--- config.mk ---
export PLATFORM = asap7
export DESIGN_NAME = disp_scan_mux
export DESIGN_NICKNAME = d
export VERILOG_FILES = /design/src/rtl/disp_scan_mux.sv
export SDC_FILE = /design/constraint.sdc
export NUM_CORES = 1
export LEC_CHECK = 0
export ABC_CLOCK_PERIOD_IN_PS = 255
export BUFFER_PORTS_ARGS = -buffer_cell BUFx4_ASAP7_75t_R
export CELL_PAD_IN_SITES_DETAIL_PLACEMENT = 0
export CELL_PAD_IN_SITES_GLOBAL_PLACEMENT = 2
export CORE_UTILIZATION = 30
export CORNER = BC
export DETAILED_ROUTE_END_ITERATION = 6
export HOLD_SLACK_MARGIN = 6.0
export PLACE_DENSITY_LB_ADDON = 0.1
export REMOVE_ABC_BUFFERS = 1
export SETUP_SLACK_MARGIN = 15.0
export SLEW_MARGIN = 20
export SYNTH_ARGS = -nofsm -noshare
export SYNTH_HDL_FRONTEND = slang
export SYNTH_SLANG_ARGS = --single-unit
--- constraint.sdc ---
# times in ps, capacitances in fF
create_clock -name clk -period 255 [get_ports clk]
set_clock_uncertainty 20 [all_clocks]
set_input_delay 25.5 -clock clk [delete_from_list [all_inputs] [get_ports clk]]
set_output_delay 25.5 -clock clk [all_outputs]
set_load 5 [all_outputs]
--- src/rtl/disp_scan_mux.sv ---
// N-digit multiplexed 7-segment scanner with anti-ghost blanking and brightness.
// Optional per-digit blink is built when DISP_BLINK_EN is defined.
module disp_scan_mux #(
  parameter int N_DIG     = 4,
  parameter int SCAN_DIV  = 512,
  parameter int BLANK_CYC = 128,
  parameter int BLINK_W   = 4
) (
  input  logic                     clk,
  input  logic                     rst,
  input  logic [7*N_DIG-1:0]       seg_in,
  input  logic [N_DIG-1:0]         dp_in,
  input  logic [N_DIG-1:0]         dig_en,
  input  logic [3:0]               bright,
  input  logic [N_DIG-1:0]         blink_mask,
  output logic [6:0]               seg_out,
  output logic                     dp_out,
  output logic [N_DIG-1:0]         sel_out,
  output logic [$clog2(N_DIG)-1:0] cur_dig,
  output logic                     frame_tick
);

  localparam int CW  = $clog2(SCAN_DIV);
  localparam int CW1 = CW + 1;
  localparam int DW  = $clog2(N_DIG);
  localparam int U   = (SCAN_DIV - BLANK_CYC) / 16;

  typedef enum logic [1:0] {
    ST_BLANK,
    ST_ON,
    ST_OFF
  } st_e;

  logic [CW-1:0]    c_q, c_d;
  logic [DW-1:0]    dig_q, dig_d;
  st_e              st_q, st_d;
  logic [6:0]       seg_s_q, seg_s_d;
  logic             dp_s_q, dp_s_d;
  logic             en_s_q, en_s_d;
  logic [3:0]       br_q, br_d;
  logic [6:0]       seg_q, seg_d;
  logic             dp_q, dp_d;
  logic [N_DIG-1:0] sel_q, sel_d;
  logic [DW-1:0]    cur_q, cur_d;
  logic             ft_q, ft_d;

  logic             wrap;
  logic             last;
  logic [CW1-1:0]   on_end;
  logic             blink_dark;
  logic             lit;

  assign wrap   = (c_q == CW'(SCAN_DIV - 1));
  assign last   = (dig_q == DW'(N_DIG - 1));
  assign on_end = CW1'(BLANK_CYC)
                + (CW1'(br_q) + CW1'(1)) * CW1'(U);

`ifdef DISP_BLINK_EN
  logic [BLINK_W-1:0] bcnt_q, bcnt_d;
  logic               bph_q, bph_d;

  // Blink counter advances per frame; phase flips on counter wrap
  always_comb begin
    bcnt_d = bcnt_q;
    bph_d  = bph_q;
    if (blink_mask == '0) begin
      bcnt_d = '0;
      bph_d  = 1'b0;
    end else if (wrap && last) begin
      bcnt_d = bcnt_q + BLINK_W'(1);
      if (&bcnt_q) bph_d = ~bph_q;
    end
  end

  // Blink state register
  always_ff @(posedge clk) begin
    if (rst) begin
      bcnt_q <= '0;
      bph_q  <= 1'b0;
    end else begin
      bcnt_q <= bcnt_d;
      bph_q  <= bph_d;
    end
  end

  assign blink_dark = bph_q & blink_mask[dig_q];
`else
  logic unused_blink;
  assign unused_blink = ^blink_mask;
  assign blink_dark   = 1'b0;
`endif

  // Slot counter, digit index and per-slot input snapshot
  always_comb begin
    c_d     = wrap ? '0 : c_q + CW'(1);
    dig_d   = dig_q;
    seg_s_d = seg_s_q;
    dp_s_d  = dp_s_q;
    en_s_d  = en_s_q;
    br_d    = br_q;
    if (wrap) dig_d = last ? '0 : dig_q + DW'(1);
    if (c_q == '0) begin
      seg_s_d = seg_in[7*int'(dig_q) +: 7];
      dp_s_d  = dp_in[dig_q];
      en_s_d  = dig_en[dig_q];
      br_d    = bright;
    end
  end

  // Slot phase FSM: blank, on-window, off until the slot wraps
  always_comb begin
    st_d = st_q;
    unique case (st_q)
      ST_BLANK: if (c_q == CW'(BLANK_CYC - 1)) st_d = ST_ON;
      ST_ON: begin
        if (wrap) st_d = ST_BLANK;
        else if ({1'b0, c_q} == on_end - CW1'(1)) st_d = ST_OFF;
      end
      ST_OFF:   if (wrap) st_d = ST_BLANK;
      default:  st_d = ST_BLANK;
    endcase
  end

  // Registered display outputs derived from current slot state
  always_comb begin
    lit   = (st_q == ST_ON) && en_s_q && !blink_dark;
    seg_d = lit ? seg_s_q : 7'h7F;
    dp_d  = lit ? ~dp_s_q : 1'b1;
    sel_d = lit ? ~(N_DIG'(1) << dig_q) : '1;
    cur_d = dig_q;
    ft_d  = wrap && last;
  end

  // State and output registers
  always_ff @(posedge clk) begin
    if (rst) begin
      c_q     <= '0;
      dig_q   <= '0;
      st_q    <= ST_BLANK;
      seg_s_q <= 7'h7F;
      dp_s_q  <= 1'b0;
      en_s_q  <= 1'b0;
      br_q    <= '0;
      seg_q   <= 7'h7F;
      dp_q    <= 1'b1;
      sel_q   <= '1;
      cur_q   <= '0;
      ft_q    <= 1'b0;
    end else begin
      c_q     <= c_d;
      dig_q   <= dig_d;
      st_q    <= st_d;
      seg_s_q <= seg_s_d;
      dp_s_q  <= dp_s_d;
      en_s_q  <= en_s_d;
      br_q    <= br_d;
      seg_q   <= seg_d;
      dp_q    <= dp_d;
      sel_q   <= sel_d;
      cur_q   <= cur_d;
      ft_q    <= ft_d;
    end
  end

  assign seg_out    = seg_q;
  assign dp_out     = dp_q;
  assign sel_out    = sel_q;
  assign cur_dig    = cur_q;
  assign frame_tick = ft_q;

endmodule
Word level (Yosys, flattened, before mapping)
Index checks and enable logic that the tools add are counted.
{"block": "word_totals", "ff_bits": 41, "wordCells": 51}
{"block": "op_classes", "reduce_logical": 7, "n_mux": 10, "n_eq_ne": 9, "n_lt_le_gt_ge": 1, "n_shift": 2, "n_bitwise": 3, "n_mul": 2, "n_addsub": 5}
{"operator": "variable part select 28 x 6 -> 7 bit", "count": 1}
{"operator": "adder 8 x 10 -> 10 bit, first input constant", "count": 1}
{"operator": "== test 9 x 10 -> 1 bit", "count": 1}
{"operator": "two-way mux 2 bit", "count": 5}
{"operator": "subtractor 10 x 1 -> 10 bit, second input constant", "count": 1}
{"operator": "adder 9 x 1 -> 9 bit, second input constant", "count": 1}
{"operator": "== test 9 x 7 -> 1 bit, second input constant", "count": 1}
{"operator": "== test 9 bit, second input constant", "count": 1}
{"operator": "zero test 9 bit", "count": 1}
{"operator": "multiplier 5 x 2 -> 7 bit, second input constant", "count": 1}
{"operator": "case mux 2 bit (3 select lines)", "count": 1}
{"operator": "adder 4 x 1 -> 5 bit, second input constant", "count": 1}
{"operator": "multiplier 3 x 2 -> 5 bit, first input constant", "count": 1}
{"operator": "binary-select mux 1 bit (select 2 bit)", "count": 2}
{"operator": "== test 2 bit, second input constant", "count": 2}
{"operator": "!= test 2 bit, second input constant", "count": 2}
{"operator": "NOT 4 bit", "count": 1}
{"operator": "OR reduction 2 bit", "count": 2}
{"operator": "left shift 1 x 2 -> 4 bit, first input constant", "count": 1}
{"operator": "less-than comparator 2 x 3 -> 1 bit, second input constant", "count": 1}
{"operator": "!= test 3 bit, second input constant", "count": 1}
{"operator": "AND reduction 3 bit", "count": 1}
{"operator": "adder 2 x 1 -> 2 bit, second input constant", "count": 1}
{"operator": "== test 2 x 1 -> 1 bit, second input constant", "count": 1}
{"operator": "4 further kinds", "count": 7}

Longest topological paths before layout
Gate-level depths: netlist of the first run.
{"block": "logic_depth", "depth_word": 8, "mapped_depth": 7, "depth_no_buf": 5}

Worst setup path after synthesis of the first run
Ideal clock, no wire load.
{"block": "synth_timing", "path_kind": "reg2reg", "startpoint": "register c_q[4]", "endpoint": "register ft_q, in the netlist frame_tick", "synth_period_minus_slack_ps": 229.7, "path_buffers": 1, "setup_time_ps": 14.9, "setup_slack_ps": 25.3, "arrival_ps": 194.8, "path_stages_with_launch": 7, "cell_sequence": "DFFHQNx1 OR5x1 OR5x1 BUFx3 OR2x6 OR3x1 INVx2"}
{"block": "synth_between", "elab_chain_len": 2}
{"item": "from (decl)", "line_no": "34", "source": "logic [CW-1:0] c_q, c_d;"}
{"item": "from (signal assigned)", "line_no": "137", "source": "c_q <= '0;"}
{"item": "from (signal assigned)", "line_no": "150", "source": "c_q <= c_d;"}
{"item": "== test 9 bit", "line_no": "53", "source": "assign wrap = (c_q == CW'(SCAN_DIV - 1));"}
{"item": "logical AND 1 bit", "line_no": "131", "source": "ft_d = wrap && last;"}
{"item": "to (signal assigned)", "line_no": "161", "source": "ft_q <= ft_d;"}
{"item": "to (decl)", "line_no": "45", "source": "logic ft_q, ft_d;"}
Every way passes these cells.
A chain may end at the register's enable or synchronous reset.

Final worst setup path of the first run
{"block": "layout_timing", "startpoint": "register c_q[7]", "endpoint": "register seg_s_q[2]"}
{"block": "layout_between", "elab_chain_len": 1}
{"item": "zero test 9 bit", "line_no": "102", "source": "if (c_q == '0) begin"}
{"item": "to (signal assigned)", "line_no": "153", "source": "seg_s_q <= seg_s_d;"}
{"item": "to (decl)", "line_no": "37", "source": "logic [6:0] seg_s_q, seg_s_d;"}
Every way passes these cells.

==> flow_summary_export.csv, run 1 <==
group,metric,value,unit
sta,max_freq,4.49,GHz
synthesis,yosysWarnings,1,
cts,cts_num_sinks,41,
worst_setup_path,crit_buf_inv,0,
synthesis,syn_area,30.3,um^2
global_routing,busiest_layer,"M2",
route,final_antenna_net_count,0,
layout,syn2layout_area_growth,31.1,%
pwr,powerDensity,13600,nW/um^2
worst_hold_path,hp-class,"in -> reg",
placed_design,placed_cells,367,
pwr,p_int,409,uW
sta,tns,0,ps
cts,htree_levels,2,
global_routing,gr-total-overflow,0,
synthesis,netlist.area_leader.share,0.395,
cts,root_buffer,"BUFx2",
global_routing,use_m4,0.0187,
worst_setup_path,arrival,241,ps
worst_setup_path,crit_chain,"AND2x2 -> AND5x1 -> AND2x2 -> OA211x2 -> OR3x1",
route,dr_wl_m4,45,um
sta,finalWorstSetupSlack,32.2,ps
route,drc,0,
global_routing,track_usage,0.0543,
layout,instances_no_fill,385,
pwr,power.switching,132,uW
job,drv_cap,0,
floorplan,initial_utilization,0.312,
pwr,p_clk_frac,0.309,
pwr,irDropWorstVdd,3.45,mV
route,vias_per_cell,5.75,
worst_setup_path,crit_top_cell,"AND2x2",
synthesis,yosys_register_bits,41,
pwr,leakage,0.0272,uW
synthesis,synth_area_leaders,"DFFHQNx1 (39%), OA211x2 (6.9%), AND2x2 (5.8%)",
synthesis,avgSynthCellArea,0.125,um^2
route,wl_m2,281,um
cts,cts_made_buffers,5,
placed_design,dp_slack,30.1,ps
global_routing,grt_util_m2,0.130,
floorplan,io_pins,61,
pwr,switching_share,0.244,
cts,clockBufferDepth,2,
layout,final_cell_mix,"BUFx4 (56), DFFHQNx1 (41), INVx1 (33)",
worst_setup_path,worstPathMaxFanout,17,
global_routing,grt_max_degree,18,
floorplan,dieArea,145,um^2
cts,clk_latency,40,ps
floorplan,rows,36,
route,routedWlPerCell,1.63,um
synthesis,ys_seq_area_frac,0.395,
layout,drive_above_1_share,0.454,
sta,slew_headroom,0.794,
sta,fin_crit,223,ps
worst_setup_path,cp-start-kind,"register",
cts,cts_setup_buffers,0,
cts,cts_tree,"done",
synthesis,synth_area_leader_cell,"DFFHQNx1",
worst_setup_path,critPathTopFamily,"simple AND/OR/NAND/NOR gates",
sta,finalCritPeriodShare,0.874,
pwr,p_comb_frac,0.192,
floorplan,coreArea,97.1,um^2
worst_setup_path,critPathCaptureType,"register",
outcome,outcome,"completed",
route,vias,2214,
layout,design_area,39.7,um^2
global_routing,grt_pass1_vias,2103,
sta,hold_violations,0,
route,drt_wl_total,629,um
placed_design,port_buffers,56,
global_routing,grt_pass1_wl,1020,um
floorplan,fp.dieH,12.0,um
worst_setup_path,required,274,ps
cts,post_cts_resized,0,
layout,fillCellCount,506,
pwr,seq_power_share,0.499,
route,dr.first_iter.drc_count,41,
placed_design,gp_congestion,0.529,
cts,clk_pin_slew,28,ps
synthesis,yosys.cell_types.count,28,
route,route.m3.wl,265,um
sta,worst_slew_pin_slew,66.0,ps
global_routing,grtUsagem3,0.0941,
route,drt_first_pass_iters,4,
placed_design,place_area,38.0,um^2
layout,fin_nets,359,
worst_setup_path,cp_slowest_cell,"DFFHQNx1",
worst_setup_path,critPathKind,"reg -> reg",
layout,antenna_cells,0,
layout,final_common_cell,"BUFx4",
layout,post-route-util,0.409,
sta,rsz0062_at_grt,"false",
synthesis,synthCells,242,
floorplan,die_w,12.0,um
sta,setup-violations-final,0,
sta,slew_viol_final,0,
worst_setup_path,slowest_delay,48,ps
placed_design,dp_hpwl,466,um
[registers in the layout (all words and copies together), names as in the netlist]
register / count
br_q: 4
dp_out: 1
frame_tick: 1
cur_d: 2
seg_out: 7
dp_s_q: 1
cur_dig: 2
en_s_q: 1
sel_out: 4
seg_s_q: 7
st_q: 2
c_q: 9
[kinds of logic (layout without fill, tap and decap cells)]
group / count (synthesis) / after routing / share of synthesized area
XOR/XNOR: 8 / 8 / 0.0429
flip-flops: 41 / 41 / 0.395
buffers and inverters: 47 / 118 / 0.0814
AND/OR/NAND/NOR: 95 / 95 / 0.287
AO/OA/AOI/OAI: 51 / 51 / 0.194
[worst register-to-register path, stage by stage (launching register included)]
cell and delay, ps:
DFFHQNx1 48, AND2x2 22, AND5x1 27, AND2x2 39, OA211x2 46, OR3x1 21
[synth_stat cells]
library cell and n:
DFFHQNx1 41, INVx1 33, AND2x2 20, AO21x1 19, OA211x2 18, NAND2x1 16, OR3x1 15, AND3x1 12
NOR2x1 11, BUFx2 10, OR2x2 9, OAI21x1 6, AND4x1 4, OR5x1 4, XNOR2x2 4, AOI211x1 3
XOR2x2 3, AOI221x1 2, BUFx3 2, INVx2 2, AND5x1 1, AO221x1 1, NAND3x1 1, OA21x2 1
OA31x2 1, OR2x6 1, OR4x1 1, XNOR2x1 1
[worst paths after layout]
path | cells past startpoint | startpoint | slack [ps] | to
worst max-delay path | 5 | c_q[7]$_SDFF_PP0_ | 32 | seg_s_q[2]$_SDFFE_PP1P_
worst min register to register | 1 | seg_s_q[2]$_SDFFE_PP1P_ | 13 | seg_out[2]$_SDFF_PP1_
worst min-delay path | 5 | dp_in[0] | 13 | dp_s_q$_SDFFE_PP0P_
worst max register to register | 5 | c_q[7]$_SDFF_PP0_ | 32 | seg_s_q[2]$_SDFFE_PP1P_
[power groups by stage]
stage | clock [uW] | combinational, uW | sequential (uW)
final | 167 | 104 | 270
after global routing | 176 | 109 | 271
after CTS | 171 | 105 | 270
after detailed placement | 0 | 101 | 280
after global placement | 0 | 100 | 280
after floorplan | 0 | 70.1 | 278
[layout make-up]
class | instances | area [um^2] | area share
Inverter | 35 | 1.56 | 0.0393
Multi-Input combinational cell | 154 | 15.8 | 0.399
Tap cell | 72 | 2.10 | 0.0529
Clock buffer | 7 | 0.919 | 0.0231
Timing Repair Buffer | 76 | 7.30 | 0.184
Sequential cell | 41 | 12.0 | 0.301
[per-stage QoR]
stage | hold slack [ps] | total power [uW]
6_report | 12.7 | 541
2_1_floorplan | 0.706 | 348
3_5_place_dp | 15.1 | 380
3_3_place_gp | 15.1 | 380
5_1_grt | 11.9 | 556
4_1_cts | 11.8 | 546
[metal layers]
metal  vias to the layer above  part of all wire
M6                           0                 0
M1                         949                 -
M2                        1127              0.45
M5                           0             0.057
M7                           -                 0
M3                         106              0.42
M4                          32             0.072
[timing repair]
item                                   4_1_cts  5_1_grt
setup endpoints to repair                    0        0
hold buffers                                11        0
endpoints found under the hold margin       17        0
Power figures use the tool's default switching activity.
==> run 2, diff against run 1 <==
ABC_CLOCK_PERIOD_IN_PS = default   (was 255)
MAX_ROUTING_LAYER = M5   (was default)
==> run 2 against run 1 <==
Net effect: count of clock-buffer cells in the layout unchanged; first-iteration DRC count decreased by 41%; worst hold slack improved by 0.20 ps; cell count increased by 0.26%; sequential share of layout area increased by 0.22 points.
==> flow_summary_export.csv, run 2 (synthesis gave the netlist of run 1 again) <==
group,metric,value,unit
outcome,outcome,"completed",
global_routing,gr-total-overflow,0,
floorplan,initial_utilization,0.312,
cts,cts_tree,"done",
route,final_antenna_net_count,0,
layout,final_common_cell,"BUFx4",
worst_hold_path,hold_depth,5,
placed_design,port_buffers,56,
floorplan,fp.dieH,12.0,um
worst_hold_path,hp-class,"in -> reg",
route,vias_per_cell,5.60,
floorplan,rows,36,
sta,slew_viol_final,0,
worst_setup_path,critPathKind,"reg -> reg",
job,drv_cap,0,
worst_setup_path,slowest_delay,48,ps
floorplan,die_w,12.0,um
cts,cts_num_sinks,41,
worst_setup_path,arrival,242,ps
worst_setup_path,cp-start-kind,"register",
sta,hold_violations,0,
floorplan,dieArea,145,um^2
sta,slew_headroom,0.794,
layout,drive_above_1_share,0.455,
cts,cts_made_buffers,5,
global_routing,grt_pass1_vias,2154,
sta,worst_slew_pin_slew,66.0,ps
worst_setup_path,reg2reg_from,"c_q[7]$_SDFF_PP0_",
pwr,p_clk_frac,0.247,
sta,rsz0062_at_grt,"false",
worst_setup_path,reg2regPathDepth,5,
route,routedWlPerCell,1.62,um
placed_design,gp_congestion,0.552,
worst_setup_path,crit-reg2reg-capture,"seg_s_q[2]$_SDFFE_PP1P_",
pwr,power.switching,132,uW
sta,tns,0,ps
global_routing,grt_pass1_wl,1020,um
route,dr.first_iter.drc_count,24,
worst_setup_path,r2r_setup_slack,32,ps
worst_setup_path,worstSetupStartpoint,"c_q[7]$_SDFF_PP0_",
layout,antenna_cells,0,
layout,fin_nets,359,
cts,clockBufferDepth,2,
layout,multi_input_comb_area,15.8,um^2
worst_setup_path,critPathCaptureType,"register",
sta,fin_crit,223,ps
global_routing,track_usage,0.0706,
cts,htree_levels,2,
worst_setup_path,crit_buf_inv,0,
worst_setup_path,worstPathMaxFanout,17,
worst_setup_path,required,274,ps
worst_setup_path,critPathTopFamily,"simple AND/OR/NAND/NOR gates",
route,drt_wl_total,624,um
floorplan,coreArea,97.1,um^2
layout,syn2layout_area_growth,30.2,%
worst_setup_path,crit_top_cell,"AND2x2",
pwr,leakage,0.0268,uW
route,drt_first_pass_iters,4,
cts,post_cts_resized,0,
sta,max_freq,4.49,GHz
layout,largest_register_ffs,9,
sta,setup-violations-final,0,
worst_setup_path,endpoint,"seg_s_q[2]$_SDFFE_PP1P_",
layout,final_cell_mix,"BUFx4 (56), DFFHQNx1 (41), INVx1 (33)",
placed_design,dp_hpwl,464,um
floorplan,io_pins,61,
cts,clk_latency,40,ps
cts,cts_hold_buf,11,
layout,fillCellCount,524,
cts,cts_setup_buffers,0,
cts,root_buffer,"BUFx2",
pwr,powerDensity,12600,nW/um^2
pwr,p_int,364,uW
sta,finalCritPeriodShare,0.874,
pwr,irDropWorstVdd,2.77,mV
pwr,switching_share,0.265,
pwr,p_total,496,uW
layout,seqCellArea,12.0,um^2
cts,clk_pin_slew,26,ps
route,drc,0,
route,vias,2162,
global_routing,grt_max_degree,18,
layout,regMostFlops,"c_q",
pwr,seq_power_share,0.544,
worst_setup_path,crit_chain,"AND2x2 -> AND5x1 -> AND2x2 -> OA211x2 -> OR3x1",
pwr,p_comb_frac,0.209,
worst_setup_path,path_depth,5,
worst_setup_path,cp_slowest_cell,"DFFHQNx1",
==> run 2: changes by cell type in the layout (fill, tap and decap cells not counted) <==
cell and delta:
BUFx2 +1, INVx3 +1, BUFx24 -1
==> run 2: layout make-up <==
| class | instances | share of cell area |
|---|---|---|
| Clock buffer | 7 | 0.0141 |
| Clock inverter | 1 | 0.00185 |
| Inverter | 35 | 0.0396 |
| Multi-Input combinational cell | 154 | 0.402 |
| Sequential cell | 41 | 0.303 |
| Tap cell | 72 | 0.0533 |
| Timing Repair Buffer | 76 | 0.185 |
==> run 2: worst min path at each step <==
stage | from | endpoint
2_1_floorplan | rst | cur_dig[0]$_SDFF_PP0_
3_3_place_gp | seg_s_q[2]$_SDFFE_PP1P_ | seg_out[2]$_SDFF_PP1_
3_5_place_dp | seg_s_q[0]$_SDFFE_PP1P_ | seg_out[0]$_SDFF_PP1_
4_1_cts | dp_in[0] | dp_s_q$_SDFFE_PP0P_
5_1_grt | bright[0] | br_q[0]$_SDFFE_PP0P_
6_report | dp_in[2] | dp_s_q$_SDFFE_PP0P_
==> run 2: worst min-delay path: cells and delay by family <==
family	cells	cell delay, ps
buffers and inverters	2	20
AOI/OAI and AO/OA	3	39
==> run 2: stage by stage <==
stage | util | setup slack, ps | area, um^2 | std cells | hold slack, ps
5_1_grt | 0.406 | 25.6 | 39.4 | 386 | 11.4
2_1_floorplan | - | 17.0 | 29.4 | 230 | 0.706
3_3_place_gp | 0.391 | 30.3 | 38.0 | 367 | 15.1
6_report | 0.406 | 32.2 | 39.4 | 386 | 12.9
4_1_cts | 0.406 | 32.8 | 39.4 | 386 | 12.2
3_5_place_dp | 0.391 | 29.6 | 38.0 | 367 | 15.2
==> run 2: power groups by stage <==
stage / registers, uW / logic, uW / clock network, uW
floorplan: 278 / 70.1 / 0
global placement: 280 / 100 / 0
detailed placement: 280 / 100 / 0
CTS: 270 / 104 / 126
global route: 271 / 109 / 132
finish: 270 / 104 / 122
==> run 2: metal layers <==
| metal | track usage | vias up | routed length, um |
|---|---|---|---|
| M3 | 0.0974 | 85 | 267 |
| M2 | 0.131 | 1091 | 297 |
| M4 | 0.0147 | 36 | 29 |
| M7 | - | - | 0 |
| M6 | - | 0 | 0 |
| M5 | 0.0227 | 0 | 30 |
| M1 | - | 950 | - |
==> run 3, diff against run 2 <==
clock period = 290 ps   (was 255 ps; I/O delays follow)
==> run 3 against run 2 <==
Net effect: die area did not move; first-iteration DRC count rose by 58%; core utilization barely moved; critical path type unchanged; largest power group unchanged.
==> flow_summary_export.csv, run 3 (synthesis gave the netlist of run 1 again) <==
group,metric,value,unit
outcome,outcome,"completed",
worst_setup_path,cp_slowest_cell,"OR5x1",
placed_design,port_buffers,56,
placed_design,place_area,37.6,um^2
sta,worst_slew_pin_slew,65.2,ps
worst_hold_path,hold_depth,5,
global_routing,gr-total-overflow,0,
cts,cts_tree,"done",
floorplan,initial_utilization,0.312,
layout,largest_register_ffs,9,
layout,drive_above_1_share,0.448,
placed_design,dp_hpwl,454,um
route,drt_first_pass_iters,2,
worst_setup_path,cp-start-kind,"register",
cts,htree_levels,2,
worst_setup_path,critPathKind,"reg -> reg",
cts,cts_setup_buffers,0,
placed_design,gp_congestion,0.548,
cts,clockBufferDepth,2,
pwr,leakage,0.0266,uW
worst_setup_path,reg2regPathDepth,5,
floorplan,die_w,12.0,um
sta,finalCritPeriodShare,0.829,
global_routing,grt_pass1_wl,1030,um
global_routing,track_usage,0.0712,
pwr,irDropWorstVdd,3.66,mV
route,final_antenna_net_count,0,
cts,cts_num_sinks,41,
sta,slew_viol_final,0,
worst_setup_path,critPathCaptureType,"register",
route,vias,2166,
worst_setup_path,crit_chain,"OR5x1 -> OR5x1 -> OR2x6 -> OR3x1 -> INVx2",
floorplan,rows,36,
route,routedWlPerCell,1.63,um
worst_setup_path,arrival,257,ps
floorplan,fp.dieH,12.0,um
placed_design,placed_cells,363,
layout,final_cell_mix,"BUFx4 (56), DFFHQNx1 (41), INVx1 (33)",
floorplan,dieArea,145,um^2
floorplan,coreArea,97.1,um^2
worst_setup_path,worstPathMaxFanout,7,
worst_hold_path,hp-class,"in -> reg",
layout,instances_no_fill,382,
route,drc,0,
worst_setup_path,required,306,ps
route,dr.first_iter.drc_count,38,
sta,max_freq,4.16,GHz
sta,fin_crit,241,ps
worst_setup_path,crit_top_cell,"OR5x1",
sta,rsz0062_at_grt,"false",
layout,final_common_cell,"BUFx4",
layout,post-route-util,0.406,
layout,design_area,39.4,um^2
cts,cts_made_buffers,5,
layout,regMostFlops,"c_q",
route,drt_wl_total,621,um
route,vias_per_cell,5.67,
worst_setup_path,slowest_delay,56,ps
global_routing,grt_max_degree,18,
sta,slew_headroom,0.796,
pwr,powerDensity,12300,nW/um^2
layout,fin_nets,355,
floorplan,io_pins,61,
cts,root_buffer,"BUFx2",
sta,tns,0,ps
layout,antenna_cells,0,
sta,setup-violations-final,0,
job,drv_cap,0,
worst_setup_path,r2r_setup_slack,49,ps
layout,syn2layout_area_growth,30.2,%
cts,clk_latency,41,ps
cts,clk_pin_slew,30,ps
global_routing,grt_pass1_vias,2191,
sta,hold_violations,0,
[run 3: worst paths after layout]
path                      startpoint                    end
max                c_q[3]$_SDFF_PP0_  frame_tick$_SDFF_PP0_
min                         dp_in[2]    dp_s_q$_SDFFE_PP0P_
max reg2reg        c_q[3]$_SDFF_PP0_  frame_tick$_SDFF_PP0_
min reg2reg  seg_s_q[3]$_SDFFE_PP1P_  seg_out[3]$_SDFF_PP1_
[run 3: worst max-delay path, delay by kind of cell (launching register included)]
family / cells / cell delay, ps
buffers and inverters: 1 / 6
flip-flops: 1 / 53
AND/OR/NAND/NOR: 4 / 155
[run 3: power breakdown]
group          internal [uW]  total [uW]  switching [uW]  leakage (uW)
registers                225         237            12.0       0.00603
clock network           79.5         154            74.5      0.000810
logic                   57.2        91.5            34.2        0.0197
[run 3: cell type report]
type / instances / area [um^2]
Clock buffer: 7 / 0.919
Clock inverter: 1 / 0.0729
Fill cell: 505 / 57.7
Inverter: 35 / 1.56
Multi-Input combinational cell: 154 / 15.8
Sequential cell: 41 / 12.0
Tap cell: 72 / 2.10
Timing Repair Buffer: 72 / 6.95
[run 3: metrics by stage]
step	hold slack (ps)	power (uW)	setup WS, ps
6_report	14.5	483	49.5
2_1_floorplan	4.21	306	52.0
3_3_place_gp	15.0	334	48.9
4_1_cts	13.6	487	50.7
5_1_grt	13.6	497	42.0
3_5_place_dp	15.1	334	48.6
[run 3: per-layer routing]
layer  share of wire  track usage  wire length (um)
M3              0.44        0.100               275
M6                 0            -                 0
M5             0.040       0.0202                25
M2              0.46        0.132               288
M4             0.052       0.0155                32
M7                 0            -                 0
[run 3: timing repair]
item,4_1_cts,5_1_grt
gates resized for setup,0,0
hold buffers,11,0
endpoints found under the hold margin,17,0
